## config.mk

```make
export PLATFORM = ihp-sg13g2
export DESIGN_NAME = pc_trace_monitor
export DESIGN_NICKNAME = d
export VERILOG_FILES = /design/src/rtl/cpu_dbg_pkg.sv /design/src/rtl/pc_hist_buf.sv /design/src/rtl/pc_trace_monitor.sv
export SDC_FILE = /design/constraint.sdc
export NUM_CORES = 1
export LEC_CHECK = 0
export BUFFER_PORTS_ARGS = -buffer_cell sg13g2_buf_1
export CAP_MARGIN = 25
export CORE_ASPECT_RATIO = 1.25
export CORE_MARGIN = 18
export CORE_UTILIZATION = 45
export DETAILED_ROUTE_END_ITERATION = 8
export PLACE_DENSITY = 0.65
export SKIP_LAST_GASP = 1
export SYNTH_ARGS = -nofsm -noshare
export SYNTH_HDL_FRONTEND = slang
export SYNTH_SLANG_ARGS = --single-unit
```

## constraint.sdc

```tcl
create_clock -name clk -period 2.6 [get_ports clk]
set_clock_uncertainty 0.15 [all_clocks]
set_input_delay 0.52 -clock clk [delete_from_list [all_inputs] [get_ports clk]]
set_output_delay 0.52 -clock clk [all_outputs]
set_load 0.01 [all_outputs]
```

## src/rtl/cpu_dbg_pkg.sv

```systemverilog
// Shared definitions for the CPU debug observers.
//   PC_W             : width of a program counter value
//   DEF_HIST_DEPTH   : default number of PC history entries
//   DEF_HALT_CYCLES  : default count of equal PC samples that mean "halted"
//   dbg_state_e      : trace monitor state encoding (IDLE=0, RUN=1, HALT=2)
package cpu_dbg_pkg;

    localparam int PC_W            = 32;
    localparam int DEF_HIST_DEPTH  = 8;
    localparam int DEF_HALT_CYCLES = 4;

    typedef enum logic [1:0] {
        ST_IDLE = 2'd0,
        ST_RUN  = 2'd1,
        ST_HALT = 2'd2
    } dbg_state_e;

endpackage

```

## src/rtl/pc_hist_buf.sv

```systemverilog
// Circular history of pushed PC values with a newest-first indexed read.
//   clk, rst : clock and synchronous active-high reset (clears RAM too)
//   push     : write push_pc at the write pointer and advance it
//   push_pc  : PC value to record
//   rd_idx   : read index, 0 = most recent entry
//   rd_pc    : entry at rd_idx, or 0 when rd_idx is not a valid entry
//   count    : number of valid entries, saturating at DEPTH
module pc_hist_buf
    import cpu_dbg_pkg::*;
#(
    parameter  int DEPTH = DEF_HIST_DEPTH,
    localparam int AW    = $clog2(DEPTH)
) (
    input  logic            clk,
    input  logic            rst,
    input  logic            push,
    input  logic [PC_W-1:0] push_pc,
    input  logic [AW-1:0]   rd_idx,
    output logic [PC_W-1:0] rd_pc,
    output logic [AW:0]     count
);

    localparam logic [AW:0] CNT_MAX = (AW+1)'(DEPTH);

    logic [PC_W-1:0] ram [DEPTH];
    logic [AW-1:0]   wr_ptr;
    logic [AW:0]     cnt_q;
    logic [AW-1:0]   rd_addr;

    always_ff @(posedge clk) begin
        if (rst) begin
            for (int i = 0; i < DEPTH; i++) begin
                ram[i] <= '0;
            end
            wr_ptr <= '0;
            cnt_q  <= '0;
        end else if (push) begin
            ram[wr_ptr] <= push_pc;
            wr_ptr      <= wr_ptr + AW'(1);
            if (cnt_q != CNT_MAX) begin
                cnt_q <= cnt_q + (AW+1)'(1);
            end
        end
    end

    // DEPTH is a power of two, so AW-bit arithmetic wraps modulo DEPTH for free.
    assign rd_addr = wr_ptr - AW'(1) - rd_idx;
    assign rd_pc   = ({1'b0, rd_idx} < cnt_q) ? ram[rd_addr] : '0;
    assign count   = cnt_q;

endmodule

```

## src/rtl/pc_trace_monitor.sv

```systemverilog
// Observer on the CPU pc_out stream: counts cycles and distinct-PC fetches,
// records recent distinct PCs, flags misaligned PCs and detects a stuck PC.
//   clk, rst   : clock and synchronous active-high reset
//   pc_in      : PC sampled every rising edge
//   hist_idx   : history read index (0 = newest)
//   hist_pc    : history entry at hist_idx (combinational), 0 if invalid
//   hist_cnt   : valid history entries, saturating at HIST_DEPTH
//   cycle_cnt  : edges spent in RUN or HALT, saturating
//   fetch_cnt  : history pushes, saturating
//   halted     : high while in HALT
//   misaligned : sticky flag for any sampled PC with nonzero low bits
//   state      : IDLE=0, RUN=1, HALT=2
module pc_trace_monitor
    import cpu_dbg_pkg::*;
#(
    parameter  int HIST_DEPTH  = DEF_HIST_DEPTH,
    parameter  int HALT_CYCLES = DEF_HALT_CYCLES,
    parameter  int CNT_W       = 16,
    localparam int HIST_AW     = $clog2(HIST_DEPTH)
) (
    input  logic               clk,
    input  logic               rst,
    input  logic [PC_W-1:0]    pc_in,
    input  logic [HIST_AW-1:0] hist_idx,
    output logic [PC_W-1:0]    hist_pc,
    output logic [HIST_AW:0]   hist_cnt,
    output logic [CNT_W-1:0]   cycle_cnt,
    output logic [CNT_W-1:0]   fetch_cnt,
    output logic               halted,
    output logic               misaligned,
    output logic [1:0]         state
);

    // Stall counter holds up to HALT_CYCLES-1. The HALT transition fires on the
    // edge where the counter would step from HALT_CYCLES-2 to HALT_CYCLES-1.
    localparam int                STALL_W   = $clog2(HALT_CYCLES);
    localparam logic [STALL_W-1:0] STALL_PRE = STALL_W'(HALT_CYCLES - 2);

    dbg_state_e          state_q, state_d;
    logic [PC_W-1:0]     last_pc_q;
    logic [STALL_W-1:0]  stall_q;
    logic [CNT_W-1:0]    cycle_q, fetch_q;
    logic                misaligned_q;
    logic                push;
    logic                pc_changed;

    function automatic logic [CNT_W-1:0] sat_inc(input logic [CNT_W-1:0] v);
        return (&v) ? v : v + CNT_W'(1);
    endfunction

    assign pc_changed = (pc_in != last_pc_q);

    always_comb begin
        state_d = state_q;
        push    = 1'b0;
        case (state_q)
            ST_IDLE: begin
                push    = 1'b1;
                state_d = ST_RUN;
            end
            ST_RUN: begin
                if (pc_changed) begin
                    push = 1'b1;
                end else if (stall_q == STALL_PRE) begin
                    state_d = ST_HALT;
                end
            end
            ST_HALT: begin
                if (pc_changed) begin
                    push    = 1'b1;
                    state_d = ST_RUN;
                end
            end
            default: state_d = ST_IDLE;
        endcase
    end

    always_ff @(posedge clk) begin
        if (rst) begin
            state_q      <= ST_IDLE;
            last_pc_q    <= '0;
            stall_q      <= '0;
            cycle_q      <= '0;
            fetch_q      <= '0;
            misaligned_q <= 1'b0;
        end else begin
            state_q <= state_d;
            // IDLE always leaves for RUN, so every non-reset edge is a counted edge.
            cycle_q <= sat_inc(cycle_q);
            if (pc_in[1:0] != 2'b00) begin
                misaligned_q <= 1'b1;
            end
            if (push) begin
                last_pc_q <= pc_in;
                fetch_q   <= sat_inc(fetch_q);
                stall_q   <= '0;
            end else if (state_q == ST_RUN) begin
                stall_q <= stall_q + STALL_W'(1);
            end
        end
    end

    pc_hist_buf #(
        .DEPTH (HIST_DEPTH)
    ) u_hist (
        .clk     (clk),
        .rst     (rst),
        .push    (push),
        .push_pc (pc_in),
        .rd_idx  (hist_idx),
        .rd_pc   (hist_pc),
        .count   (hist_cnt)
    );

    assign cycle_cnt  = cycle_q;
    assign fetch_cnt  = fetch_q;
    assign halted     = (state_q == ST_HALT);
    assign misaligned = misaligned_q;
    assign state      = state_q;

endmodule

```

==> metrics <==
outcome=finished, final reports clean; setup tns final=0 ns; fin nets=2143; ys flop type=dfrbpq_1; worst flop-to-flop path endpoint=last_pc_q[14]$_SDFFE_PP0P_; GRT overflow=0; HPWL after DPL=46.81 mm; Worst VDD drop=between 6 and 7 mV; crit path DAT=1.78 ns; Pwr Total=13.21 mW; Die Footprint=between 90000 and 100000 sq um; Clock Tree Buf Depth=3; Global Route Usage Sum=0.08799; CP Class=primary input to output port; Ant. Diodes=0; FF-to-FF path depth=10; Reg power frac=0.547; CP cell instances=buf_1 > nand2b_1 > a21oi_1 > xnor2_1 > buf_2 > buf_8 > buf_2 > buf_2 > mux4_1 > nand2_1 > a21oi_1 > buf_1; Slowest cell on crit path=xnor2_1; die height=approximately 340 um; Yosys cell types=36; global-route wire length before repair=95.28 mm; Achievable Freq=0.4083 GHz; Seq/Total Area, Yosys=0.4986; Metal2 global-route usage=0.2210; grt Metal3 use=0.1396; worst-path fanout max=7; crit path launch=hist_idx[1]; Max-slew headroom=0.8784; RSZ-0062 raised after global routing=no; reg-to-reg slack, setup=0.46 ns; register bit total from synthesis=332; CP peak stage delay=0.14 ns; mapped cell area=32620 sq um; combinational share of power=0.090; Top Usage Layer GRT=Metal2; Clock Sinks=332; worst skew pair latency=about 0.28 ns; CP endpoint=hist_pc[7]; most frequent CP cell=buf_2; vias in the first global route=13080; mean post-synth cell area=20.98 sq um; Hold Fails Final Rpt=0; P_int=11.00 mW; CTS root buffer=buf_16; Wirelength per Cell=29.42 um; Rows=79; cell count after synthesis=~1600; pin count of the biggest net entering global routing=9; FF/Latch Area=approximately 16000 sq um; Port Buffers=about 110; fraction of layout cells with a size suffix above 1=0.07011; max-fanout violation count=0; area delta synth->final=17.54%; drt drc=0; Clock Power Share=0.363; Reg-to-Reg Start=last_pc_q[25]$_SDFFE_PP0P_; Ys Warns=1; period utilization=0.9419; crit end category=output port; critical path data required time=1.93 ns; CTS tree=built; switching share of power=0.1669; Min-Delay Path Class=flip-flop to flip-flop; Reg clk slew, reported paths=0.03 ns; # IOs=~110; CTS buffer count=51; Die Wd=276.8 um; Worst-Margin Slew=0.3049 ns; Leak Pwr=2318 nW; fillers=3886; Routed Antenna Nets=0; Metal4 GRT Util=0; P_sw=2.204 mW; htree depth=3; routed vias=12020; Core ar.=71810 sq um; drt pass-1 iters=4; Starting Density=0.4542; Tap Cells=0; final wirelength=62.11 mm; Slew Viols, Final=0; Starting DRT DRC Count=432; Pwr Density=344.5 nW/um^2; Max Cap Viol=0; Worst Setup Start Kind=primary input; initial antenna violation count=0; Via density=5.693; area of the multi-input gates=13940 sq um; share of the core filled with cells=0.5339; min Tclk post-route=approximately 2.4 ns; Final Setup Violations=0; routability cong.=roughly 0.52
[repair_timing]
item | in CTS | in global routing
endpoints found under the hold margin | 0 | 0
hold buffers | 0 | 0
gates resized for setup | 0 | 4
endpoints found under the setup margin | 0 | 7
setup buffers | 0 | 1
[how the worst min path moves through the flow]
stage                                    start                          to  slack (ns)  cells past startpoint
floorplan           last_pc_q[19]$_SDFFE_PP0P_  last_pc_q[19]$_SDFFE_PP0P_        0.13                      2
global placement     last_pc_q[6]$_SDFFE_PP0P_   last_pc_q[6]$_SDFFE_PP0P_        0.14                      2
detailed placement   last_pc_q[6]$_SDFFE_PP0P_   last_pc_q[6]$_SDFFE_PP0P_        0.15                      2
CTS                  last_pc_q[6]$_SDFFE_PP0P_   last_pc_q[6]$_SDFFE_PP0P_        0.15                      2
global route         last_pc_q[0]$_SDFFE_PP0P_   last_pc_q[0]$_SDFFE_PP0P_        0.17                      2
finish              last_pc_q[30]$_SDFFE_PP0P_  last_pc_q[30]$_SDFFE_PP0P_        0.15                      2
[cells in the mapped netlist (2+ instances only)]
| library cell | n | area (sq um) |
|---|---|---|
| and3_1 | 3 | 38.10 |
| buf_8 | 32 | 754.8 |
| or4_1 | 3 | 43.55 |
| inv_1 | 13 | 70.76 |
| nor4_1 | 4 | 43.55 |
| buf_2 | 11 | 99.79 |
| buf_1 | 86 | 624.2 |
| nand3b_1 | 2 | 25.40 |
| dfrbpq_1 | 332 | 16260 |
| a21o_1 | 3 | 38.10 |
| nand2_1 | 114 | 827.4 |
| nor2b_1 | 301 | 2731 |
| nand2b_1 | 36 | 326.6 |
| nor4_2 | 5 | 108.9 |
| o21ai_1 | 16 | 145.2 |
| a21oi_1 | 84 | 762.0 |
| xnor2_1 | 11 | 159.7 |
| buf_4 | 28 | 406.4 |
| a22oi_1 | 2 | 21.70 |
| and4_1 | 6 | 87.09 |
| xor2_1 | 39 | 566.1 |
| and2_1 | 7 | 63.50 |
| nor3_1 | 7 | 63.50 |
| nand4_1 | 15 | 163.3 |
| nor2_1 | 32 | 232.2 |
| buf_16 | 10 | 453.6 |
| nand3_1 | 14 | 127.0 |
| or3_1 | 5 | 63.50 |
| mux4_1 | 64 | 2439 |
| mux2_1 | 264 | 4790 |
[critical path: cells and delay by family]
family                    cells  cell delay [ns]
xor gates and xnor gates      1             0.14
buffers and inverters         6             0.65
AOI/OAI and AO/OA             2             0.19
muxes                         1             0.11
and+or+nand+nor               2             0.16
[metrics by stage]
| stage | instance area [sq um] | setup slack (ns) | instances | hold WS, ns |
|---|---|---|---|---|
| 2_1_floorplan | 35020 | 0.3481 | 1886 | 0.1331 |
| 6_report | 38340 | 0.1510 | 2111 | 0.1533 |
| 4_1_cts | 38320 | 0.07849 | 2110 | 0.1537 |
| 3_5_place_dp | 35720 | 0.04215 | 2052 | 0.1466 |
| 5_1_grt | 38340 | 0.02254 | 2111 | 0.1677 |
| 3_3_place_gp | 35720 | 0.05852 | 2052 | 0.1421 |
[flip-flops by register name (all words and copies together), names as in the netlist]
signal	cells
state	2
u_hist.wr_ptr	3
cycle_cnt	16
u_hist.count	4
last_pc_q	32
stall_q	2
u_hist.ram	256
fetch_cnt	16
misaligned	1
[logic make-up after synthesis]
group,count (synthesis),synth area share
buf+inv,180,0.07387
simple gates,557,0.1529
other cells,1,0.0002225
xor+xnor,50,0.02225
compound gates,107,0.03054
flops,332,0.4986
mux,328,0.2216
[metal layers]
layer | vias to the layer above | routed length (um)
Metal3 | 106 | 27510
Metal1 | 6386 | -
Metal2 | 5521 | 33860
Metal4 | 5 | 684
Metal5 | - | 57
[layout make-up]
| cell class | instances | share of cell area |
|---|---|---|
| tie cells | 332 | 0.06285 |
| flip-flops and latches | 332 | 0.4243 |
| multi-input cells | 1042 | 0.3635 |
| clock buffers | 57 | 0.06744 |
| repair buffers | 334 | 0.07984 |
| clock inverters | 1 | 0.0002839 |
| inverters | 13 | 0.001846 |
[cell usage in the layout (no fill, tap or decap), types with 2 or more instances in the layout]
| cell type | Yosys | routed |
|---|---|---|
| a21oi_1 | 84 | 84 |
| nand4_1 | 15 | 15 |
| a21o_1 | 3 | 3 |
| buf_8 | 32 | 26 |
| nand3b_1 | 2 | 2 |
| and3_1 | 3 | 3 |
| nand2b_1 | 36 | 36 |
| tiehi | 1 | 332 |
| and2_1 | 7 | 7 |
| buf_16 | 10 | 58 |
| or4_1 | 3 | 3 |
| nor4_2 | 5 | 5 |
| buf_1 | 86 | 253 |
| mux2_1 | 264 | 264 |
| nor2_1 | 32 | 32 |
| nor2b_1 | 301 | 301 |
| nand3_1 | 14 | 14 |
| dfrbpq_1 | 332 | 331 |
| nand2_1 | 114 | 114 |
| a22oi_1 | 2 | 2 |
| mux4_1 | 64 | 64 |
| nor3_1 | 7 | 7 |
| inv_1 | 13 | 13 |
| xnor2_1 | 11 | 11 |
| xor2_1 | 39 | 39 |
| buf_2 | 11 | 40 |
| o21ai_1 | 16 | 16 |
| nor4_1 | 4 | 4 |
| buf_4 | 28 | 14 |
| and4_1 | 6 | 6 |
| or3_1 | 5 | 5 |
[power by group through the flow]
stage                     combinational, mW  sequential [mW]  clock [mW]
after floorplan                       0.927             7.25           0
after global placement                 1.17             7.27           0
after detailed placement               1.18             7.28           0
after CTS                              1.18             7.22        4.83
after global routing                   1.27             7.24        5.02
final                                  1.19             7.23        4.80
Note: power is estimated with default switching activity, not from simulation.
